===== config.mk =====
export PLATFORM = ihp-sg13g2
export DESIGN_NAME = outfifo
export DESIGN_NICKNAME = d
export VERILOG_FILES = /design/src/rtl/outfifo.sv
export SDC_FILE = /design/constraint.sdc
export NUM_CORES = 1
export LEC_CHECK = 0
export BUFFER_PORTS_ARGS = -buffer_cell sg13g2_buf_2
export CORE_AREA = 18 18 182 185
export CTS_CLUSTER_SIZE = 4
export DETAILED_ROUTE_END_ITERATION = 8
export DIE_AREA = 0 0 200 203
export HOLD_SLACK_MARGIN = 0.12
export PLACE_DENSITY_LB_ADDON = 0.05
export SLEW_MARGIN = 20
export SYNTH_ARGS = -nofsm -noshare
export SYNTH_HDL_FRONTEND = slang
export SYNTH_SLANG_ARGS = --single-unit
export TNS_END_PERCENT = 10

===== constraint.sdc =====
create_clock -name clk -period 2.2 [get_ports clk]
set_input_delay 0.33 -clock clk [delete_from_list [all_inputs] [get_ports clk]]
set_output_delay 0.33 -clock clk [all_outputs]
set_load 0.1 [all_outputs]

===== src/rtl/outfifo.sv =====
// Output buffer between a processing core and its consumer: a DEPTH-entry FIFO.
// All outputs, including cstop, decode registered state only, so stop paths never chain.
module outfifo #(
   parameter int unsigned W     = 32,
   parameter int unsigned DEPTH = 4,
   parameter int unsigned AFULL = DEPTH - 1
) (
   input  logic                     clk,
   input  logic                     reset,
   input  logic                     flush_i,
   input  logic [W-1:0]             cdata_i,
   input  logic                     cvalid_i,
   output logic                     cstop_o,
   output logic [W-1:0]             odata_o,
   output logic                     ovalid_o,
   input  logic                     ostop_i,
   output logic [$clog2(DEPTH):0]   count_o,
   output logic                     afull_o
);

   localparam int unsigned PtrW = $clog2(DEPTH);
   localparam int unsigned CntW = PtrW + 1;

   localparam logic [CntW-1:0] CntFull  = CntW'(DEPTH);
   localparam logic [CntW-1:0] CntAfull = CntW'(AFULL);
   localparam logic [CntW-1:0] CntOne   = CntW'(1);
   localparam logic [PtrW-1:0] PtrOne   = PtrW'(1);

   logic [W-1:0]    mem_q [DEPTH];
   logic [PtrW-1:0] wr_ptr_q, wr_ptr_d;
   logic [PtrW-1:0] rd_ptr_q, rd_ptr_d;
   logic [CntW-1:0] count_q, count_d;
   logic            push, pop, mem_we;

   assign cstop_o  = (count_q == CntFull);
   assign ovalid_o = (count_q != '0);
   assign afull_o  = (count_q >= CntAfull);
   assign count_o  = count_q;
   assign odata_o  = ovalid_o ? mem_q[rd_ptr_q] : '0;

   assign push   = cvalid_i && !cstop_o;
   assign pop    = ovalid_o && !ostop_i;
   // A push in a flush or reset cycle is discarded, so keep it out of memory too.
   assign mem_we = push && !flush_i && !reset;

   always_comb begin
      wr_ptr_d = wr_ptr_q;
      rd_ptr_d = rd_ptr_q;
      count_d  = count_q;
      if (flush_i) begin
         wr_ptr_d = '0;
         rd_ptr_d = '0;
         count_d  = '0;
      end else begin
         if (push) begin
            wr_ptr_d = wr_ptr_q + PtrOne;
         end
         if (pop) begin
            rd_ptr_d = rd_ptr_q + PtrOne;
         end
         if (push && !pop) begin
            count_d = count_q + CntOne;
         end else if (pop && !push) begin
            count_d = count_q - CntOne;
         end
      end
   end

   always_ff @(posedge clk) begin
      if (reset) begin
         wr_ptr_q <= '0;
         rd_ptr_q <= '0;
         count_q  <= '0;
      end else begin
         wr_ptr_q <= wr_ptr_d;
         rd_ptr_q <= rd_ptr_d;
         count_q  <= count_d;
      end
   end

   always_ff @(posedge clk) begin
      if (mem_we) begin
         mem_q[wr_ptr_q] <= cdata_i;
      end
   end

endmodule


==> metrics.cfg, run 1 <==
[run_status]
status = finished with violations
violations = fanout limit

[clocking]
cts_resized = 0
cts-root-buf = buf_8
htree_levels = 5
cts_buffers = 49
cts_buffer_depth = 3
ctsHoldBuffers = 0
path_clk_slew_ns = 0.02
clk_latency_ns = 0.37
postCtsSetupBuffers = 0
cts_tree = built
clock_sinks = 137

[synthesis]
ys_warn_count = 1
ys_ff_latch = 137
syn_area_per_cell_um2 = 28.2
ys.flop_type = dfrbpq_1
yosysSeqAreaShare = 0.591
ys_types = 29
syn_area_um2 = 11400
synthCells = 403

[timing]
final_max_slew_viol_count = 0
finalSetupViolCount = 0
fin_skew_ns = 0.00444
worst_pin_slew_ns = 0.457
fin_crit_ns = 1.90
finalCritPeriodShare = 0.864
finalHoldViolations = 0
fmax_ghz = 0.526
slew_headroom = 0.818
drv_fanout = 1
rsz0062_at_grt = no
setup_tns_ns = 0

[drt]
post_drt_wl_per_cell_um = 28.3
wl_metal2_mm = 9.87
ant_nets = 0
wl_metal3_mm = 9.35
dr_wl_metal4_um = 55
dr.pass1.iters = 4
viasPerCell = 5.38
drt_iter0_drc = 116
drc_errors = 0
vias = 3672
postRouteWirelength_mm = 19.3

[die]
core-area_um2 = 26600
initial_utilization = 0.427
nWellTaps = 0
dieArea_um2 = 40600
ios = 75
die_x_um = 200
die_h_um = 203
rows = 43

[global_routing]
antenna_found_initial = 0
track_usage = 0.0659
first_global_vias = 4367
use_metal2 = 0.149
grt_max_degree = 17
overflow = 0
gr-max-usage-layer = Metal2
use_metal4 = 0
grt_use_metal3 = 0.117
grt_pass1_wl_mm = 30.1

[final_layout]
nets = 712
area_growth_syn_to_layout_pct = 30.8
stdcell_count = 682
layout-drive-gt1-share = 0.211
final_cell_mix = dfrbpq_1 (137), tiehi (137), mux2_1 (128)
antenna_cells = 0
fin_area_um2 = 14900

[critical_path]
crit_type = flop to output port
critPathRequiredTime_ns = 1.87
r2r_start = count_o[0]
end_kind = output port
cp-start-kind = flop
critPathMaxFanout = 8
crit_arrival_ns = 1.57

[place]
gp_congestion = 0.497
placed_cells = 624
place_area_um2 = 13300
port_buffers = 74
hpwl_mm = 14.4

[hold_path]
hold_start = cdata_i[22]
worst_hold_path_type = input pin to flop

[pwr]
cellPowerDensity_nw_per_um2 = 509
leakage_nw = 850
ir_worst_vdd_v = 0.00447

[job]
maxCapViolations = 0

[kinds of logic (layout without fill, tap and decap cells)]
group	after synthesis	count (layout)	synth area share
buffers and inverters	33	176	0.0345
DFF	137	137	0.591
muxes	160	160	0.312
and+or+nand+nor	59	59	0.0492
xor gates and xnor gates	6	6	0.00766
AOI/OAI and AO/OA	7	7	0.00591
other	1	137	0.000639
[synth_stat cells (2+ instances only)]
library cell  number  share of area
a21oi_1            2         0.0016
and2_1             2         0.0016
buf_1             10         0.0064
buf_16             2         0.0080
buf_2             14          0.011
buf_8              3         0.0062
dfrbpq_1         137           0.59
inv_1              3         0.0014
mux2_1           128           0.20
mux4_1            32           0.11
nand3_1            2         0.0016
nor2_1            10         0.0064
nor2b_1           33          0.026
nor3_1             2         0.0016
o21ai_1            4         0.0032
or2_1              2         0.0016
xnor2_1            3         0.0038
xor2_1             3         0.0038
[sequential cells by signal, summed over array words and instances (netlist names), named ones only]
name      flops
wr_ptr_q      2
rd_ptr_q      2
count_o       3
mem_q       128
[metrics by stage]
step / worst slack [ns] / util / hold WS (ns) / power [mW]
2_1_floorplan: 0.241 / - / 0.293 / 4.36
3_3_place_gp: 0.594 / 0.501 / 0.308 / 4.53
3_5_place_dp: 0.541 / 0.501 / 0.309 / 4.54
4_1_cts: 0.206 / 0.559 / 0.155 / 7.62
5_1_grt: 0.141 / 0.559 / 0.155 / 7.80
6_report: 0.300 / 0.559 / 0.176 / 7.57
[metal layers]
layer   vias up  part of all wire
Metal1     2025                 -
Metal2     1639              0.51
Metal3        8              0.49
Metal4        0            0.0029
Metal5        -                 0
[path summary, 6_finish.rpt]
check	end	slack, ns	depth (start not counted)
hold reg to reg	mem_q[1][11]	0.31	1
setup / recovery	odata_o[31]	0.30	4
hold / removal	mem_q[3][22]	0.18	2
setup reg to reg	mem_q[0][6]	0.66	5
[area by class of cell]
| class | instances | area (um^2) |
|---|---|---|
| Fill cell | 1359 | 11700 |
| Sequential cell | 137 | 6710 |
| Multi-Input combinational cell | 232 | 4250 |
| Clock buffer | 49 | 1500 |
| Timing Repair Buffer | 115 | 1340 |
| Tie cell | 137 | 994 |
| Clock inverter | 9 | 49.0 |
| Inverter | 3 | 16.3 |
[worst max-delay path, cell delays in order (launching register included)]
cell and delay, ns:
dfrbpq_1 0.35, buf_2 0.28, mux4_1 0.29, nor2b_1 0.08, buf_2 0.19
[where the power goes]
group          switching (mW)  internal, mW  total [mW]
Sequential             0.0997          3.77        3.87
Clock                   0.896          2.16        3.06
Combinational           0.271         0.368       0.639
Note: power is estimated with default switching activity, not from simulation.
==> inputs of run 2 (changes only) <==
==> constraint.sdc (replaced) <==
create_clock -name clk -period 2.2 [get_ports clk]
set_input_delay 0.55 -clock clk [delete_from_list [all_inputs] [get_ports clk]]
set_output_delay 0.55 -clock clk [all_outputs]
set_load 0.1 [all_outputs]
==> run 2 against run 1 <==
  * The flow still finishes with violations (fanout limit)
  * First-iteration DRC count shrank 9.5%
  * Register-to-register slack got worse by 0.09 ns
  * Die area stayed put
  * Clock-buffer cell count did not move
  * Largest cell class unchanged
==> metrics.cfg, run 2 (synthesis gave the netlist of run 1 again) <==
[drt]
viasPerCell = 5.35  ; was 5.38
postRouteWirelength_mm = 19.5  ; was 19.3 mm
vias = 3651  ; was 3672
dr.pass1.iters = 4  ; unchanged
post_drt_wl_per_cell_um = 28.6  ; was 28.3 um
drc_errors = 0  ; unchanged
drt_iter0_drc = 105  ; was 116
ant_nets = 0  ; unchanged

[critical_path]
slowest_stage = mux4_1  ; was dfrbpq_1
rr_worst_depth = 6  ; was 5
critPathMaxFanout = 8  ; unchanged
cp-start-kind = flop  ; unchanged
reg2reg_to = mem_q[1][8]  ; was mem_q[0][6]
path_common_cell = buf_2  ; unchanged
r2r_slack_ns = 0.57  ; was 0.66 ns
path_cells = buf_2, mux4_1, nor2b_1, buf_2  ; unchanged
critPathRequiredTime_ns = 1.65  ; was 1.87 ns
crit_arrival_ns = 1.50  ; was 1.57 ns
cpPeakStageDelay_ns = 0.30  ; was 0.35 ns
end_kind = output port  ; unchanged
crit_type = flop to output port  ; unchanged
crit_buf_inv = 2  ; unchanged
r2r_start = count_o[0]  ; unchanged
path_delay_family = buffers and inverters  ; unchanged

[final_layout]
top_register = mem_q  ; unchanged
antenna_cells = 0  ; unchanged
largest_register_ffs = 128  ; unchanged
area_growth_syn_to_layout_pct = 30.5  ; was 30.8%
final_cell_mix = dfrbpq_1 (137), tiehi (137), mux2_1 (128)  ; unchanged
layout-drive-gt1-share = 0.213  ; was 0.211
fill_cells = 1352  ; was 1359
nets = 712  ; unchanged

[timing]
slew_headroom = 0.879  ; was 0.818
rsz0062_at_grt = no  ; unchanged
fin_hold_ws_ns = 0.314  ; was 0.176 ns
fin_crit_ns = 2.05  ; was 1.90 ns
final_max_slew_viol_count = 0  ; unchanged
fin_skew_ns = 0.00515  ; was 0.00444 ns
finalCritPeriodShare = 0.933  ; was 0.864
finalHoldViolations = 0  ; unchanged
worst_pin_slew_ns = 0.303  ; was 0.457 ns
drv_fanout = 1  ; unchanged
finalSetupViolCount = 0  ; unchanged
setup_tns_ns = 0  ; unchanged
fmax_ghz = 0.487  ; was 0.526 GHz

[global_routing]
track_usage = 0.0663  ; was 0.0659
antenna_found_initial = 0  ; unchanged
grt_pass1_wl_mm = 30.4  ; was 30.1 mm
first_global_vias = 4259  ; was 4367
overflow = 0  ; unchanged
grt_max_degree = 17  ; unchanged

[run_status]
violations = fanout limit  ; unchanged
status = finished with violations  ; unchanged

[hold_path]
hold_start = mem_q[2][27]  ; was cdata_i[22]
worst_hold_path_type = flop to flop  ; was input pin to flop
hold_path_end = mem_q[2][27]  ; was mem_q[3][22]
hold_depth = 1  ; was 2

[die]
ios = 75  ; unchanged
nWellTaps = 0  ; unchanged
core-area_um2 = 26600  ; unchanged
die_x_um = 200  ; unchanged
initial_utilization = 0.427  ; unchanged
die_h_um = 203  ; unchanged
dieArea_um2 = 40600  ; unchanged
rows = 43  ; unchanged

[clocking]
clock_sinks = 137  ; unchanged
clk_latency_ns = 0.37  ; about the same
path_clk_slew_ns = 0.02  ; about the same
cts-root-buf = buf_8  ; unchanged
cts_buffer_depth = 3  ; unchanged
htree_levels = 5  ; unchanged
cts_buffers = 49  ; unchanged
postCtsSetupBuffers = 0  ; unchanged
cts_tree = built  ; unchanged
ctsHoldBuffers = 0  ; unchanged

[pwr]
cellPowerDensity_nw_per_um2 = 511  ; was 509 nW/um^2
ir_worst_vdd_v = 0.00368  ; was 0.00447 V
power.total_mw = 7.58  ; was 7.57 mW
leakage_nw = 853  ; was 850 nW

[place]
port_buffers = 74  ; unchanged
hpwl_mm = 14.4  ; about the same
gp_congestion = 0.490  ; was 0.497

[job]
maxCapViolations = 0  ; unchanged

[run 2: cell type report]
class | instances | area [um^2] | area share
multi-input cells | 232 | 4250 | 0.287
flip-flops and latches | 137 | 6710 | 0.452
repair buffers | 115 | 1300 | 0.0878
tie cells | 137 | 994 | 0.0670
clock inverters | 9 | 49.0 | 0.00330
inverters | 3 | 16.3 | 0.00110
clock buffers | 49 | 1500 | 0.101
[run 2: worst max-delay path by stage]
stage / cells past startpoint / slack (ns) / endpoint / from
2_1_floorplan: 5 / 0.02 / odata_o[10] / count_o[0]
3_3_place_gp: 5 / 0.43 / odata_o[17] / count_o[2]
3_5_place_dp: 5 / 0.41 / odata_o[13] / count_o[2]
4_1_cts: 5 / 0.01 / odata_o[13] / count_o[2]
5_1_grt: 4 / 0.003 / odata_o[2] / flop
6_report: 4 / 0.15 / odata_o[1] / flop
[run 2: worst reg2reg max path, delay by kind of cell (launching register included)]
family	cells	stage delay, ns
AO/OA/AOI/OAI	1	0.19
multiplexers	1	0.22
AND/OR/NAND/NOR	2	0.47
flip-flops	1	0.17
buffers and inverters	2	0.46
[run 2: through the flow]
step	util	instance area [um^2]	instances	setup slack, ns
2_1_floorplan	-	12400	539	0.0207
3_3_place_gp	0.499	13300	624	0.427
3_5_place_dp	0.499	13300	624	0.415
4_1_cts	0.557	14800	682	0.0137
5_1_grt	0.558	14800	682	0.00294
6_report	0.558	14800	682	0.146
[run 2: where the power goes]
| part | internal, mW | switching, mW | total [mW] |
|---|---|---|---|
| combinational | 0.367 | 0.272 | 0.639 |
| sequential | 3.77 | 0.101 | 3.87 |
| clock | 2.16 | 0.902 | 3.07 |
[run 2: what timing repair did]
action	CTS	global route
hold endpoints to repair	0	0
setup endpoints to repair	0	20
resized for setup	0	3
[run 2: metal layers]
metal   wire [um]  share of wire  global-route usage  up-vias
Metal1          -              -                   -     2015
Metal2      10500           0.54               0.158     1624
Metal3       8960           0.46               0.111       12
Metal4         37         0.0019                   0        0
Metal5          0              0                   0        -
==> inputs of run 3 (changes only) <==
- CTS_CLUSTER_DIAMETER: default -> 150
- GPL_TIMING_DRIVEN: default -> 0
==> run 3 against run 2 <==
  * The flow still finishes with violations (fanout limit)
  * Clock-buffer cell count did not move
  * Flip-flop and latch count did not move
  * Critical path type unchanged
  * Combinational power rose by 0.6%
  * Highest routed layer unchanged
  * Register-to-register slack got worse by 0.17 ns
  * Sequential power barely moved
  * First-iteration DRC count rose by 5.7%
  * Global-route usage rose by 0.091 points
  * Clock power barely moved
==> metrics.cfg, run 3 (synthesis gave the netlist of run 1 again) <==
[place]
placed_cells = 636  ; was 624
gp_congestion = 0.486  ; was 0.490
hpwl_mm = 14.4  ; about the same
port_buffers = 73  ; was 74
pre_cts_ws_ns = 0.0304  ; was 0.415 ns

[timing]
fin_crit_ns = 2.09  ; was 2.05 ns
finalCritPeriodShare = 0.948  ; was 0.933
slew_headroom = 0.808  ; was 0.879
fmax_ghz = 0.479  ; was 0.487 GHz
setup_tns_ns = 0  ; unchanged
finalSetupViolCount = 0  ; unchanged
fin_skew_ns = 0.00497  ; was 0.00515 ns
worst_pin_slew_ns = 0.480  ; was 0.303 ns
final_max_slew_viol_count = 0  ; unchanged
drv_fanout = 1  ; unchanged
layout_setup_ws_ns = 0.114  ; was 0.146 ns
rsz0062_at_grt = yes  ; was no
finalHoldViolations = 0  ; unchanged

[critical_path]
path_delay_family = buffers and inverters  ; unchanged
critPathMaxFanout = 8  ; unchanged
cp-start-kind = flop  ; unchanged
path_common_cell = buf_2  ; unchanged
cpPeakStageDelay_ns = 0.22  ; was 0.30 ns
path_cells = buf_16, buf_2, nor3_1, buf_2, buf_4, buf_2, buf_8, nor2b_1, buf_8  ; was buf_2, mux4_1, nor2b_1, buf_2
crit_buf_inv = 7  ; was 2
worstSetupPathDepth = 9  ; was 4
end_kind = output port  ; unchanged
crit_type = flop to output port  ; unchanged
critPathRequiredTime_ns = 1.65  ; about the same
slowest_stage = dfrbpq_1  ; was mux4_1
rr_worst_depth = 8  ; was 6
crit_arrival_ns = 1.54  ; was 1.50 ns

[clocking]
path_clk_slew_ns = 0.02  ; about the same
cts_tree = built  ; unchanged
cts_buffers = 49  ; unchanged
clock_sinks = 137  ; unchanged
postCtsSetupBuffers = 0  ; unchanged
cts-root-buf = buf_8  ; unchanged
ctsHoldBuffers = 0  ; unchanged
htree_levels = 5  ; unchanged
cts_buffer_depth = 3  ; unchanged
clk_latency_ns = 0.37  ; about the same

[final_layout]
stdcell_count = 693  ; was 682
area_growth_syn_to_layout_pct = 32.2  ; was 30.5%
nets = 723  ; was 712
largest_register_ffs = 128  ; unchanged
layout-drive-gt1-share = 0.235  ; was 0.213
top_register = mem_q  ; unchanged
fin_util = 0.565  ; was 0.558
antenna_cells = 0  ; unchanged
final_cell_mix = dfrbpq_1 (137), tiehi (137), mux2_1 (128)  ; unchanged

[drt]
postRouteWirelength_mm = 19.7  ; was 19.5 mm
vias = 3715  ; was 3651
dr.pass1.iters = 4  ; unchanged
ant_nets = 0  ; unchanged
post_drt_wl_per_cell_um = 28.5  ; was 28.6 um
drt_iter0_drc = 111  ; was 105
drc_errors = 0  ; unchanged
viasPerCell = 5.36  ; was 5.35

[die]
rows = 43  ; unchanged
core-area_um2 = 26600  ; unchanged
ios = 75  ; unchanged
die_x_um = 200  ; unchanged
dieArea_um2 = 40600  ; unchanged
initial_utilization = 0.427  ; unchanged
nWellTaps = 0  ; unchanged
die_h_um = 203  ; unchanged

[job]
maxCapViolations = 0  ; unchanged

[hold_path]
hold_depth = 1  ; unchanged
worst_hold_path_type = flop to flop  ; unchanged

[global_routing]
first_global_vias = 4315  ; was 4259
grt_pass1_wl_mm = 30.6  ; was 30.4 mm
antenna_found_initial = 0  ; unchanged
track_usage = 0.0672  ; was 0.0663
grt_max_degree = 17  ; unchanged
overflow = 0  ; unchanged

[run_status]
violations = fanout limit  ; unchanged
status = finished with violations  ; unchanged

[pwr]
cellPowerDensity_nw_per_um2 = 504  ; was 511 nW/um^2
ir_worst_vdd_v = 0.00712  ; was 0.00368 V
leakage_nw = 844  ; was 853 nW
power.total_mw = 7.57  ; was 7.58 mW

==> run 3: stage by stage <==
stage	area (um^2)	hold WS [ns]
after global routing	15000	0.320
after global placement	13000	0.307
after floorplan	12400	0.293
final	15000	0.313
after CTS	15000	0.317
after detailed placement	13200	0.310
==> run 3: path summary, 6_finish.rpt <==
path                                   from  slack [ns]     endpoint
worst max-delay path             count_o[1]        0.11  odata_o[13]
worst min-delay path            mem_q[0][5]        0.31  mem_q[0][5]
worst max register to register   count_o[1]        0.40  mem_q[0][6]
worst min register to register  mem_q[0][5]        0.31  mem_q[0][5]
==> run 3: worst register-to-register path: cells and delay by family (launching register included) <==
family / cells / stage delay (ns)
AO/OA/AOI/OAI: 1 / 0.08
multiplexers: 1 / 0.23
buffers and inverters: 5 / 0.76
flip-flops: 1 / 0.22
AND/OR/NAND/NOR: 1 / 0.41
==> run 3: power breakdown <==
group,switching [mW],total [mW],internal (mW)
clock network,0.898,3.06,2.16
registers,0.0983,3.87,3.77
logic,0.267,0.643,0.376
==> run 3: layout make-up <==
cell class                 instances  area [um^2]
clock inverter                     9         49.0
inverter                           3         16.3
fill                            1340        11600
timing repair buffer              97         1110
tie                              137          994
sequential                       137         6710
clock buffer                      49         1500
multi-input combinational        232         4260
buffer                            29          381
==> run 3: repair_timing <==
action | CTS | global route
gates cloned | 0 | 0
setup endpoints to repair | 30 | 27
gates resized for setup | 50 | 8
hold endpoints to repair | 0 | 0
==> run 3: routing by layer <==
layer | vias up | track usage | routed length, um
Metal1 | 2047 | - | -
Metal3 | 10 | 0.115 | 9200
Metal5 | - | 0 | 0
Metal2 | 1658 | 0.158 | 10500
Metal4 | 0 | 0 | 50
